[config.mk]
export PLATFORM = asap7
export DESIGN_NAME = instr_encoder_writer
export DESIGN_NICKNAME = d
export VERILOG_FILES = /design/src/rtl/instr_encoder_writer.sv
export SDC_FILE = /design/constraint.sdc
export NUM_CORES = 1
export LEC_CHECK = 0
export BUFFER_PORTS_ARGS = -buffer_cell BUFx2_ASAP7_75t_R
export CORE_ASPECT_RATIO = 0.7
export CORE_MARGIN = 1
export CORE_UTILIZATION = 45
export CORNER = BC
export CTS_BUF_LIST = BUFx16f_ASAP7_75t_R
export CTS_CLUSTER_DIAMETER = 5
export DETAILED_ROUTE_END_ITERATION = 8
export HOLD_SLACK_MARGIN = 12.0
export PLACE_DENSITY = 0.71
export SLEW_MARGIN = 0
export SYNTH_ARGS = -nofsm -noshare
export SYNTH_HDL_FRONTEND = slang
export SYNTH_SLANG_ARGS = --single-unit
[constraint.sdc]
# times in ps, capacitances in fF
create_clock -name clk -period 220 [get_ports clk]
set_input_delay 44 -clock clk [delete_from_list [all_inputs] [get_ports clk]]
set_output_delay 44 -clock clk [all_outputs]
set_load 2 [all_outputs]
[src/rtl/instr_encoder_writer.sv]
// rtl/instr_encoder_writer.sv - RV32I field packer and sequential instruction-memory writer
// Optional IMM_CHECK_EN: per-format immediate range check with sticky imm_err output.
module instr_encoder_writer #(
    parameter int ADDR_W = 6,
    parameter int DEPTH  = 64
) (
    input  logic              clk,
    input  logic              reset,
    input  logic              start,
    input  logic              stop,
    input  logic              in_valid,
    output logic              in_ready,
    input  logic [2:0]        in_fmt,
    input  logic [6:0]        in_op,
    input  logic [4:0]        in_rd,
    input  logic [4:0]        in_rs1,
    input  logic [4:0]        in_rs2,
    input  logic [2:0]        in_funct3,
    input  logic              in_funct7b5,
    input  logic [31:0]       in_imm,
    output logic              mem_we,
    input  logic              mem_ready,
    output logic [ADDR_W-1:0] mem_addr,
    output logic [31:0]       mem_wdata,
    output logic              busy,
    output logic              done,
    output logic [ADDR_W:0]   words,
`ifdef IMM_CHECK_EN
    output logic              imm_err,
`endif
    output logic              bad_fmt
);

    typedef enum logic [1:0] {S_IDLE, S_RUN, S_DRAIN, S_DONE} state_t;

    state_t      state, state_nxt;
    logic [31:0] enc;
    logic [6:0]  f7;
    logic        imm_ok;
    logic        last_pending;
    logic        accept_w;
    logic        xfer;
    logic        start_ok;

    assign f7           = {1'b0, in_funct7b5, 5'b0};
    assign accept_w     = mem_we & mem_ready;
    assign last_pending = mem_we & (mem_addr == ADDR_W'(DEPTH - 1));
    assign xfer         = in_valid & in_ready;
    assign start_ok     = start & ((state == S_IDLE) | (state == S_DONE));

    always_comb begin
        enc = 32'h0000_0013;
        case (in_fmt)
            3'b000: enc = {in_imm[11:0], in_rs1, in_funct3, in_rd, in_op};
            3'b001: enc = {in_imm[11:5], in_rs2, in_rs1, in_funct3, in_imm[4:0], in_op};
            3'b010: enc = {in_imm[12], in_imm[10:5], in_rs2, in_rs1, in_funct3,
                           in_imm[4:1], in_imm[11], in_op};
            3'b011: enc = {in_imm[20], in_imm[10:1], in_imm[11], in_imm[19:12], in_rd, in_op};
            3'b100: enc = {in_imm[31:12], in_rd, in_op};
            3'b101: enc = {f7, in_imm[4:0], in_rs1, in_funct3, in_rd, in_op};
            3'b110: enc = {f7, in_rs2, in_rs1, in_funct3, in_rd, in_op};
            default: enc = 32'h0000_0013;
        endcase
    end

`ifdef IMM_CHECK_EN
    logic signed [31:0] simm;
    assign simm = $signed(in_imm);

    always_comb begin
        imm_ok = 1'b1;
        case (in_fmt)
            3'b000, 3'b001: imm_ok = (simm >= -32'sd2048) && (simm <= 32'sd2047);
            3'b010: imm_ok = (simm >= -32'sd4096) && (simm <= 32'sd4095) && !in_imm[0];
            3'b011: imm_ok = (simm >= -32'sd1048576) && (simm <= 32'sd1048575) && !in_imm[0];
            3'b101: imm_ok = (simm >= 32'sd0) && (simm <= 32'sd31);
            default: imm_ok = 1'b1;
        endcase
    end
`else
    assign imm_ok = 1'b1;
`endif

    always_ff @(posedge clk or posedge reset) begin
        if (reset) state <= S_IDLE;
        else       state <= state_nxt;
    end

    always_comb begin
        state_nxt = state;
        case (state)
            S_IDLE:  if (start) state_nxt = S_RUN;
            S_RUN: begin
                if (accept_w && mem_addr == ADDR_W'(DEPTH - 1)) state_nxt = S_DONE;
                else if (stop)                                  state_nxt = S_DRAIN;
            end
            S_DRAIN: if (!mem_we || mem_ready) state_nxt = S_DONE;
            S_DONE:  if (start) state_nxt = S_RUN;
            default: state_nxt = S_IDLE;
        endcase
    end

    always_comb begin
        busy     = (state == S_RUN) | (state == S_DRAIN);
        done     = (state == S_DONE);
        in_ready = (state == S_RUN) & ~stop & (~mem_we | mem_ready) & ~last_pending;
    end

    // mem_addr always names the pending write; a same-cycle transfer lands on the incremented address
    always_ff @(posedge clk or posedge reset) begin
        if (reset) begin
            mem_we    <= 1'b0;
            mem_addr  <= '0;
            mem_wdata <= '0;
            words     <= '0;
            bad_fmt   <= 1'b0;
`ifdef IMM_CHECK_EN
            imm_err   <= 1'b0;
`endif
        end else if (start_ok) begin
            mem_we    <= 1'b0;
            mem_addr  <= '0;
            words     <= '0;
            bad_fmt   <= 1'b0;
`ifdef IMM_CHECK_EN
            imm_err   <= 1'b0;
`endif
        end else begin
            if (accept_w) begin
                mem_addr <= mem_addr + 1'b1;
                words    <= words + 1'b1;
            end
            if (xfer && imm_ok) begin
                mem_we    <= 1'b1;
                mem_wdata <= enc;
            end else if (accept_w) begin
                mem_we <= 1'b0;
            end
            if (xfer && in_fmt == 3'b111) bad_fmt <= 1'b1;
`ifdef IMM_CHECK_EN
            if (xfer && !imm_ok) imm_err <= 1'b1;
`endif
        end
    end

endmodule
=== Word-level counts from Yosys, hierarchy flattened ===
Index checks and enable logic that the tools add are counted.

* Add/sub/neg operators: 2
* Multiply operators: 0
* Div/mod/pow operators: 0
* Magnitude comparators: 0
* Eq/ne operators: 14
* Shift-type cells: 0
* Multiplexer cells: 15
* Bitwise logic cells: 14
* Reduce and logical (&&, ||, !) cells: 12

{| class="wikitable"
|+ Operators by type and width
! cell !! number
|-
| case mux 32 bit (7 select lines) || 1
|-
| 2-to-1 mux 7 bit || 2
|-
| == test 3 bit, second input constant || 4
|-
| 2-to-1 mux 6 bit || 2
|-
| 2-to-1 mux 2 bit || 4
|-
| adder 7 x 1 -> 7 bit, second input constant || 1
|-
| AND 1 bit || 7
|-
| adder 6 x 1 -> 6 bit, second input constant || 1
|-
| == test 3 x 2 -> 1 bit, second input constant || 2
|-
| == test 6 bit, second input constant || 1
|-
| case mux 2 bit (3 select lines) || 1
|-
| 2-to-1 mux 1 bit || 5
|-
| == test 2 bit, second input constant || 2
|-
| NOT 1 bit || 4
|-
| nonzero test 2 bit || 2
|-
| == test 3 x 1 -> 1 bit, second input constant || 1
|-
| logical NOT 3 bit || 1
|-
| inequality test 3 bit, second input constant || 1
|-
| bitwise OR 1 bit || 3
|-
| AND reduction 3 bit || 1
|-
| nonzero test 3 bit || 1
|-
| == test 2 x 1 -> 1 bit, second input constant || 1
|-
| logical AND 1 bit || 2
|-
| logical NOT 2 bit || 1
|-
| 6 further kinds || 6
|}

* Register bits: 49
* Bits in latches: 0
* RAM bits: 0
* ROM bits: 0
* Input bits: 67
* Output and inout port bits: 50
* Logic and storage cells: 63
* Memories kept: 0

=== Depth between registers and ports, before layout ===
Gate-level depths: netlist (run 1).

* Depth in word-level cells: 8
* Gate-level depth with buffers: 6

=== Worst setup path after synthesis (run 1) ===
Ideal clock, no wire load.

* Path type: reg2out
* Start: reg mem_addr[1]
* End: out in_ready
* Arrival: 164.7 ps
* Data required time: 176.0 ps
* Slack: 11.3 ps
* Stages on the path, launching flop included: 6
* Buffers on the path: 2
* Cells stage by stage: DFFASRHQNx1 > OR5x1 > OR3x1 > BUFx6f > BUFx3 > AND4x1

* Longest elaborated chain between the ends: 4

{| class="wikitable"
|+ RTL lines
! element !! line !! source
|-
| start: declaration || 23 || <nowiki>output logic [ADDR_W-1:0] mem_addr,</nowiki>
|-
| start signal: assignment || 130 || <nowiki>mem_addr <= mem_addr + 1'b1;</nowiki>
|-
| == test 6 bit || 47 || <nowiki>assign last_pending = mem_we & (mem_addr == ADDR_W'(DEPTH - 1));</nowiki>
|-
| AND 1 bit || 47 ||
|-
| NOT 1 bit || 106 || <nowiki>in_ready = (state == S_RUN) & ~stop & (~mem_we | mem_ready) & ~last_pending;</nowiki>
|-
| AND 1 bit || 106 ||
|-
| end: declaration || 12 || <nowiki>output logic in_ready,</nowiki>
|}

Every way passes these cells.

=== Worst setup path in the final report (run 1) ===
* Start: reg mem_addr[3]
* End: out in_ready

The elaborated chain is that of the path after synthesis.

==> reports/metrics.cfg, run 1 <==
[clocking]
hold_buffers = 0
numCtsBuffers = 5
clock-sinks = 49
h-tree-depth = 2
clk_pin_slew_worst_paths_ps = 10
cts_buffer_depth = 2
tritoncts = done
clkLatencyLatePin_ps = 33
root_buffer = BUFx16f

[route]
ant_nets = 0
vias = 3815
highest_layer = M5
first_pass_iters = 4
m2_length_um = 412
initialDrtViolationCount = 63
wl_m3_um = 510
m4_wirelength_um = 114
via_per_inst = 6.57
route.detailed.drc = 0
wl_per_cell_um = 1.90
drt_wl_total_um = 1100

[finish]
multiInputGateArea_um2 = 24.4
regArea_um2 = 18.6
nets = 585
utilization = 0.603
area_growth_pct = 29.6
drive_above_1_share = 0.466
num-fill-cells = 602
antenna_cells = 0

[timing]
relSlewSlack = 0.732
final.min_clock_period_ps = 215
hold_viol_final = 0
setup_slack_ps = 4.66
slew_violations = 0
final_min_period_over_clock_period = 0.979
rsz0062_at_grt = no
max_freq_ghz = 4.64
setup_viol = 0
finClkSkew_ps = 3.46
whs_ps = 30.5
max_slew.worst_pin.slew_ps = 85.8
tns_ps = 0

[critical_path]
worst-path-stages = 4
cp_slowest_cell = DFFASRHQNx1
path_cells = OR5x1 > OR3x2 > AND4x1 > BUFx2
path_buf_inv = 1
crit_type = reg -> out
endpoint_kind = output pin
worstPathRequired_ps = 176
arrival_ps = 171
critPathMaxStageDelay_ps = 42
cp_max_fo = 3
cp_top_family = simple AND/OR/NAND/NOR gates
startpoint_type = flop
reg2regPathDepth = 6

[flow_run]
cap_violations = 0

[global_route]
grt_max_degree = 37
grt_pass1_vias = 3737
grt_pass1_wl_um = 1750
grt_overflow = 0
grt_util_all_layers = 0.0890

[logic_synthesis]
synth_sequential_area_ratio = 0.391
netlist_area_um2 = 47.5
synth_top_area_frac = 0.391
avgSynthCellArea_um2 = 0.136
synth.area.top_cells = DFFASRHQNx1 (39%), AND2x2 (6.8%), AO21x1 (6.8%)
synthFlopType = DFFASRHQNx1
yosys.area.top_type = DFFASRHQNx1
async_flop_share = 1.00
ys_top_cells_by_count = INVx1 (62), DFFASRHQNx1 (49), AND2x2 (37), AO21x1 (37), OA21x2 (25)
yosysWarnings = 1
ys_ff_latch = 49
yosysUniqueCellTypes = 32
post-synth-top-count-cell = INVx1
netlist_instances = 350

[die]
num_rows = 31
core_area_um2 = 102
fp.dieArea_um2 = 151
die_h_um = 10.6
io_pins = 117
start_util = 0.465
die_x_um = 14.3

[power]
p_per_area_mw_per_mm2 = 28700
ir_drop_mv = 7.31
leakagePower_nw = 31.9

[placement]
gp_congestion = 0.544
dp_slack_ps = 11.6
portBuffers = 116
hpwlAfterDp_um = 859

[min_path]
hold_path.class = in -> async

[outcome]
outcome = finished, final reports clean

[layer usage]
metal,global-route usage,vias up
M4,0.0339,75
M2,0.199,2005
M1,-,1489
M6,0,0
M5,0.0318,0
M3,0.171,246
M7,0,-
[cell families after synthesis]
family | after synthesis | share of synthesized area
AO/OA/AOI/OAI | 119 | 0.310
XOR/XNOR | 7 | 0.0236
AND/OR/NAND/NOR | 91 | 0.179
other | 1 | 0.000920
buffers and inverters | 83 | 0.0957
flip-flops | 49 | 0.391
[final timing paths]
path / startpoint / endpoint / slack, ps
setup / recovery: mem_addr[3] / in_ready / 5
hold / removal: reset / words[5] / 30
setup reg to reg: mem_addr[3] / mem_wdata[19] / 9
hold reg to reg: mem_wdata[0] / mem_wdata[0] / 40
max in group asynchronous: reset / mem_wdata[8] / 128
min in group clk: in_op[3] / mem_wdata[3] / 34
[registers in the layout, indices dropped and copies added, names as in the netlist]
signal	count
mem_wdata	32
words	7
mem_addr	6
state	2
bad_fmt	1
mem_we	1
[where the power goes]
group / switching [mW] / internal [mW] / total, mW / leakage [nW]
sequential: 0.0660 / 0.499 / 0.565 / 5.60
clock: 0.130 / 0.212 / 0.342 / 1.73
combinational: 0.413 / 0.449 / 0.862 / 24.5
total: 0.609 / 1.16 / 1.77 / 31.9
[cell usage in the layout, fill, tap and decap left out, types with 3 or more instances in the layout]
| cell type | synthesis | final |
|---|---|---|
| OA211x2 | 7 | 7 |
| AO211x2 | 4 | 4 |
| BUFx3 | 3 | 15 |
| OR3x1 | 8 | 7 |
| NOR2x1 | 4 | 4 |
| BUFx2 | 14 | 116 |
| OR4x1 | 4 | 4 |
| BUFx6f | 3 | 3 |
| AND3x1 | 13 | 13 |
| AO21x1 | 37 | 37 |
| TIEHIx1 | 1 | 49 |
| DFFASRHQNx1 | 49 | 49 |
| AO32x1 | 7 | 7 |
| AND2x2 | 37 | 37 |
| AOI21x1 | 7 | 7 |
| OR2x2 | 3 | 3 |
| OA21x2 | 25 | 25 |
| NAND2x1 | 6 | 6 |
| XNOR2x2 | 6 | 6 |
| AO22x1 | 7 | 7 |
| AND5x1 | 3 | 3 |
| OAI21x1 | 7 | 7 |
| BUFx16f | 0 | 5 |
| AND4x1 | 10 | 10 |
| OA31x2 | 14 | 14 |
| INVx1 | 62 | 63 |
[worst register-to-register path, stage by stage, from the launching register on]
cell,delay (ps)
DFFASRHQNx1,42
OR5x1,38
OR3x2,29
BUFx3,16
NAND2x1,11
BUFx6f,25
OA31x2,34
[final cells by class]
type	instances	area share
multi-input cells	217	0.396
flip-flops and latches	49	0.302
repair buffers	134	0.166
inverters	62	0.0440
tie cells	49	0.0348
well taps	62	0.0293
clock buffers	5	0.0260
clock inverters	3	0.00284
[through the flow]
step,area [um2],power (mW),instances
6_report,61.6,1.77,581
5_1_grt,61.6,1.83,581
4_1_cts,61.5,1.78,580
3_5_place_dp,59.5,1.44,569
3_3_place_gp,59.5,1.43,569
2_1_floorplan,49.6,1.19,398
[timing repair]
item	CTS	global route
setup buffers	3	1
gates resized for setup	1	0
setup endpoints to repair	1	1
pin swaps	0	1
No activity file was read; power rests on OpenSTA's default activity.
==> run 2, diff against run 1 <==
--- a/config.mk
+++ b/config.mk
@@ -15,6 +15,7 @@
 export DETAILED_ROUTE_END_ITERATION = 8
 export HOLD_SLACK_MARGIN = 12.0
 export PLACE_DENSITY = 0.71
+export REMOVE_ABC_BUFFERS = 1
 export SLEW_MARGIN = 0
 export SYNTH_ARGS = -nofsm -noshare
 export SYNTH_HDL_FRONTEND = slang
==> reports/metrics.cfg, run 2 (synthesis results as in run 1) <==
[timing]
hold_viol_final = 0  ; unchanged
relSlewSlack = 0.604  ; -0.128
tns_ps = 0  ; unchanged
rsz0062_at_grt = no
setup_viol = 0  ; unchanged
final.min_clock_period_ps = 216  ; +0.304 ps
setup_slack_ps = 4.36  ; -0.304 ps
finClkSkew_ps = 2.69  ; -0.768 ps
whs_ps = 33.9  ; +3.42 ps
max_freq_ghz = 4.64  ; -0.14%
max_slew.worst_pin.slew_ps = 127  ; +40.9 ps
final_min_period_over_clock_period = 0.980  ; +0.00138
slew_violations = 0  ; unchanged

[clocking]
hold_buffers = 0  ; unchanged
tritoncts = done
clkLatencyLatePin_ps = 32  ; about the same
h-tree-depth = 2  ; unchanged
clk_pin_slew_worst_paths_ps = 10  ; about the same
clock-sinks = 49  ; unchanged
root_buffer = BUFx16f
numCtsBuffers = 5  ; unchanged
cts_buffer_depth = 2  ; unchanged

[route]
wl_per_cell_um = 1.90  ; about the same
drt_wl_total_um = 1110  ; +0.27%
via_per_inst = 6.77  ; +3.2%
first_pass_iters = 4  ; unchanged
initialDrtViolationCount = 67  ; +6.3%
route.detailed.drc = 0  ; unchanged
vias = 3942  ; +3.3%
ant_nets = 0  ; unchanged

[outcome]
outcome = finished, final reports clean

[critical_path]
worstPathRequired_ps = 176  ; about the same
endpoint_kind = output pin
startpoint_type = flop
arrival_ps = 172  ; about the same
crit_type = reg -> out
cp_max_fo = 3  ; unchanged

[finish]
mostFrequentLayoutCells = BUFx2 (116), INVx1 (65), DFFASRHQNx1 (49), TIEHIx1 (49)
drive_above_1_share = 0.463  ; -0.00282
area_growth_pct = 29.7  ; about the same
largest_reg_flops = 32  ; unchanged
largest_registers = mem_wdata (32), words (7), mem_addr (6)
largest-register = mem_wdata
final_common_cell = BUFx2
nets = 586  ; +0.17%
final_cell_count_no_fill = 582  ; +0.17%
num-fill-cells = 555  ; -7.8%
antenna_cells = 0  ; unchanged

[die]
fp.dieArea_um2 = 151  ; unchanged
die_x_um = 14.3  ; unchanged
io_pins = 117  ; unchanged
core_area_um2 = 102  ; unchanged
num_rows = 31  ; unchanged
start_util = 0.465  ; unchanged
die_h_um = 10.6  ; unchanged

[placement]
place_inst = 571  ; +0.35%
gp_congestion = 0.575  ; +5.7%
dp_slack_ps = 15.8  ; +4.16 ps
portBuffers = 116  ; unchanged
hpwlAfterDp_um = 850  ; -1.1%

[power]
ir_drop_mv = 8.01  ; +9.6%
p_total_mw = 1.76  ; -0.22%
p_per_area_mw_per_mm2 = 28600  ; -0.29%
leakagePower_nw = 32.0  ; +0.40%

[global_route]
grt_pass1_wl_um = 1760  ; +0.40%
grt_util_all_layers = 0.0885  ; -0.000466
grt_max_degree = 50  ; +35%
grt_overflow = 0  ; unchanged
grt_pass1_vias = 3716  ; -0.56%

[flow_run]
cap_violations = 0  ; unchanged

[min_path]
hold_path.class = in -> reg

run 2: cell types whose count changed in the layout (fill, tap and decap cells not counted):
cell   delta
INVx1     +2
BUFx3     +1
INVx3     -1
INVx2     -1
run 2: per-stage QoR:
step | util | cell area [um2]
final | 0.603 | 61.6
after global routing | 0.603 | 61.6
after CTS | 0.601 | 61.4
after detailed placement | 0.583 | 59.6
after global placement | 0.583 | 59.6
after floorplan | - | 47.8
run 2: metal layers:
layer / GRT usage / vias to the layer above / routed length [um]
M1: - / 1491 / -
M6: 0 / 0 / 0
M4: 0.0316 / 62 / 127
M7: 0 / - / 0
M2: 0.201 / 2137 / 429
M3: 0.172 / 252 / 491
M5: 0.0290 / 0 / 57
run 2: power by group:
part / switching (mW) / leakage (nW) / internal [mW]
logic: 0.414 / 24.7 / 0.450
clock network: 0.126 / 1.68 / 0.210
registers: 0.0647 / 5.60 / 0.500
run 2: cell type report:
type,count,area (um2),area share
clock inverter,3,0.131,0.00213
timing repair buffer,135,10.3,0.167
sequential,49,18.6,0.301
tap,62,1.81,0.0293
tie,49,2.14,0.0348
multi-input combinational,217,24.4,0.395
clock buffer,5,1.60,0.0260
inverter,62,2.71,0.0440
run 2: repair_timing:
action,CTS,global route
setup buffers,1,2
resized for setup,0,1
endpoints found under the setup margin,1,1
pin swaps,0,3
hold endpoints to repair,0,0
run 2: final timing paths:
kind / endpoint / from / slack (ps) / cells after the start
setup / recovery: in_ready / mem_addr[0] / 4 / 4
hold / removal: mem_wdata[5] / in_op[5] / 34 / 3
setup reg to reg: mem_wdata[23] / mem_addr[0] / 7 / 6
hold reg to reg: mem_wdata[1] / mem_wdata[1] / 39 / 1
max in group asynchronous: mem_wdata[26] / reset / 142 / 3
min in group asynchronous: mem_addr[0] / reset / 42 / 3
run 2: worst max-delay path, cell delays in order, from the launching register on:
cell and delay, ps:
DFFASRHQNx1 43, OR5x1 38, OR3x2 29, AND4x1 15
BUFx2 15
==> run 3, diff against run 2 <==
--- a/config.mk
+++ b/config.mk
@@ -16,6 +16,7 @@
 export HOLD_SLACK_MARGIN = 12.0
 export PLACE_DENSITY = 0.71
 export REMOVE_ABC_BUFFERS = 1
+export SETUP_SLACK_MARGIN = 15.0
 export SLEW_MARGIN = 0
 export SYNTH_ARGS = -nofsm -noshare
 export SYNTH_HDL_FRONTEND = slang
==> reports/metrics.cfg, run 3 (synthesis results as in run 1) <==
[critical_path]
worstPathRequired_ps = 176  ; about the same
reg2regPathDepth = 6  ; unchanged
crit_type = reg -> out
critPathMaxStageDelay_ps = 43  ; about the same
startpoint_type = flop
cp_max_fo = 2  ; -1
arrival_ps = 167  ; -5 ps
r2r-start = mem_addr[0]
path_cells = OR5x1 > OR3x2 > AND4x1 > BUFx3
endpoint_kind = output pin
crit_start = mem_addr[0]
cp_slowest_cell = DFFASRHQNx1

[route]
vias = 3958  ; +0.41%
route.detailed.drc = 0  ; unchanged
ant_nets = 0  ; unchanged
via_per_inst = 6.79  ; +0.23%
initialDrtViolationCount = 61  ; -9.0%
wl_per_cell_um = 1.93  ; +1.7%
first_pass_iters = 6  ; +2
drt_wl_total_um = 1130  ; +1.9%

[power]
pwr-share-seq = 0.315  ; -0.005
p_sw_mw = 0.610  ; +0.82%
p_per_area_mw_per_mm2 = 28800  ; +0.50%
leakagePower_nw = 32.3  ; +0.87%
clkPwrFrac = 0.189  ; -0.002
switching_share = 0.343  ; about the same
p_total_mw = 1.78  ; +0.85%
internal_power_mw = 1.17  ; +0.87%
ir_drop_mv = 8.05  ; +0.46%
combPwrFrac = 0.495  ; +0.005

[min_path]
hold_depth = 3  ; unchanged
hold_path.class = in -> reg
min_from = in_op[5]

[global_route]
grt_pass1_wl_um = 1760  ; +0.46%
grt_util_all_layers = 0.0889  ; +0.000373
grt_max_degree = 50  ; unchanged
grt_pass1_vias = 3724  ; +0.22%
grt_overflow = 0  ; unchanged

[finish]
mostFrequentLayoutCells = BUFx2 (115), INVx1 (65), DFFASRHQNx1 (49), TIEHIx1 (49)
num-fill-cells = 559  ; +0.72%
largest_registers = mem_wdata (32), words (7), mem_addr (6)
area_growth_pct = 30.2
nets = 587  ; +0.17%
multiInputGateArea_um2 = 24.4  ; +0.24%
final_common_cell = BUFx2
drive_above_1_share = 0.466  ; +0.00295
final_cell_count_no_fill = 583  ; +0.17%
largest-register = mem_wdata
largest_reg_flops = 32  ; unchanged
utilization = 0.606  ; +0.00214
antenna_cells = 0  ; unchanged
regArea_um2 = 18.6  ; unchanged

[timing]
max_slew.worst_pin.slew_ps = 125  ; -1.37 ps
final_min_period_over_clock_period = 0.957  ; -0.0232
relSlewSlack = 0.609  ; +0.00427
max_freq_ghz = 4.75  ; +2.4%
rsz0062_at_grt = yes
final.min_clock_period_ps = 211  ; -5.11 ps
finClkSkew_ps = 2.40  ; -0.294 ps
hold_viol_final = 0  ; unchanged
slew_violations = 0  ; unchanged
setup_viol = 0  ; unchanged
whs_ps = 33.8  ; -0.100 ps

[flow_run]
cap_violations = 0  ; unchanged

[die]
die_x_um = 14.3  ; unchanged
fp.dieArea_um2 = 151  ; unchanged
io_pins = 117  ; unchanged
core_area_um2 = 102  ; unchanged
start_util = 0.465  ; unchanged
num_rows = 31  ; unchanged
die_h_um = 10.6  ; unchanged

[clocking]
clk_pin_slew_worst_paths_ps = 9  ; about the same
h-tree-depth = 2  ; unchanged
root_buffer = BUFx16f
numCtsBuffers = 5  ; unchanged
clkLatencyLatePin_ps = 32  ; about the same
clock-sinks = 49  ; unchanged
tritoncts = done
cts_buffer_depth = 2  ; unchanged

[placement]
gp_congestion = 0.575  ; unchanged
place_inst = 571  ; unchanged
portBuffers = 116  ; unchanged
hpwlAfterDp_um = 850  ; unchanged

[outcome]
outcome = finished, final reports clean

run 3: cell count changes in the layout (fill, tap and decap cells not counted):
cell / change
BUFx10: +1
NAND2x1: -1
BUFx6f: -1
NAND2x2: +1
BUFx3: +2
BUFx2: -1
run 3: stage by stage:
stage | setup WS [ps] | area (um2) | TNS, ps
floorplan | -121 | 47.8 | -3412
global placement | 18.3 | 59.6 | 0
detailed placement | 15.8 | 59.6 | 0
CTS | 9.51 | 61.6 | 0
global route | 5.93 | 61.9 | 0
finish | 9.47 | 61.9 | 0
run 3: power by group through the flow:
stage | registers (mW) | clock network, mW | logic (mW)
3_5_place_dp | 0.572 | 0 | 0.867
6_report | 0.561 | 0.337 | 0.882
5_1_grt | 0.567 | 0.349 | 0.925
2_1_floorplan | 0.571 | 0 | 0.593
3_3_place_gp | 0.569 | 0 | 0.860
4_1_cts | 0.562 | 0.339 | 0.879
run 3: metal layers:
metal	wire length (um)	global-route usage
M7	0	0
M6	0	0
M5	57	0.0290
M4	121	0.0316
M3	504	0.171
M2	445	0.203
run 3: area by class of cell:
class,instances,share of cell area
multi-input cells,217,0.395
flip-flops and latches,49,0.300
repair buffers,136,0.169
inverters,62,0.0438
tie cells,49,0.0346
well taps,62,0.0292
clock buffers,5,0.0259
clock inverters,3,0.00212
run 3: worst paths after layout:
kind                            slack, ps             to
min in group asynchronous              41    mem_addr[0]
worst max-delay path                    9       in_ready
worst min register to register         39   mem_wdata[1]
max in group asynchronous             145  mem_wdata[26]
worst max register to register         20        bad_fmt
worst min-delay path                   34   mem_wdata[5]
run 3: worst max-delay path, delay by kind of cell (launching register included):
family,cells,cell delay [ps]
flip-flops,1,43
AND/OR/NAND/NOR,3,77
buffers and inverters,1,14
run 3: timing repair:
action,4_1_cts,5_1_grt
cloned,0,1
hold buffers,0,0
setup endpoints to repair,12,23
gates resized for setup,1,6
setup buffers,3,0
pin swaps,1,4
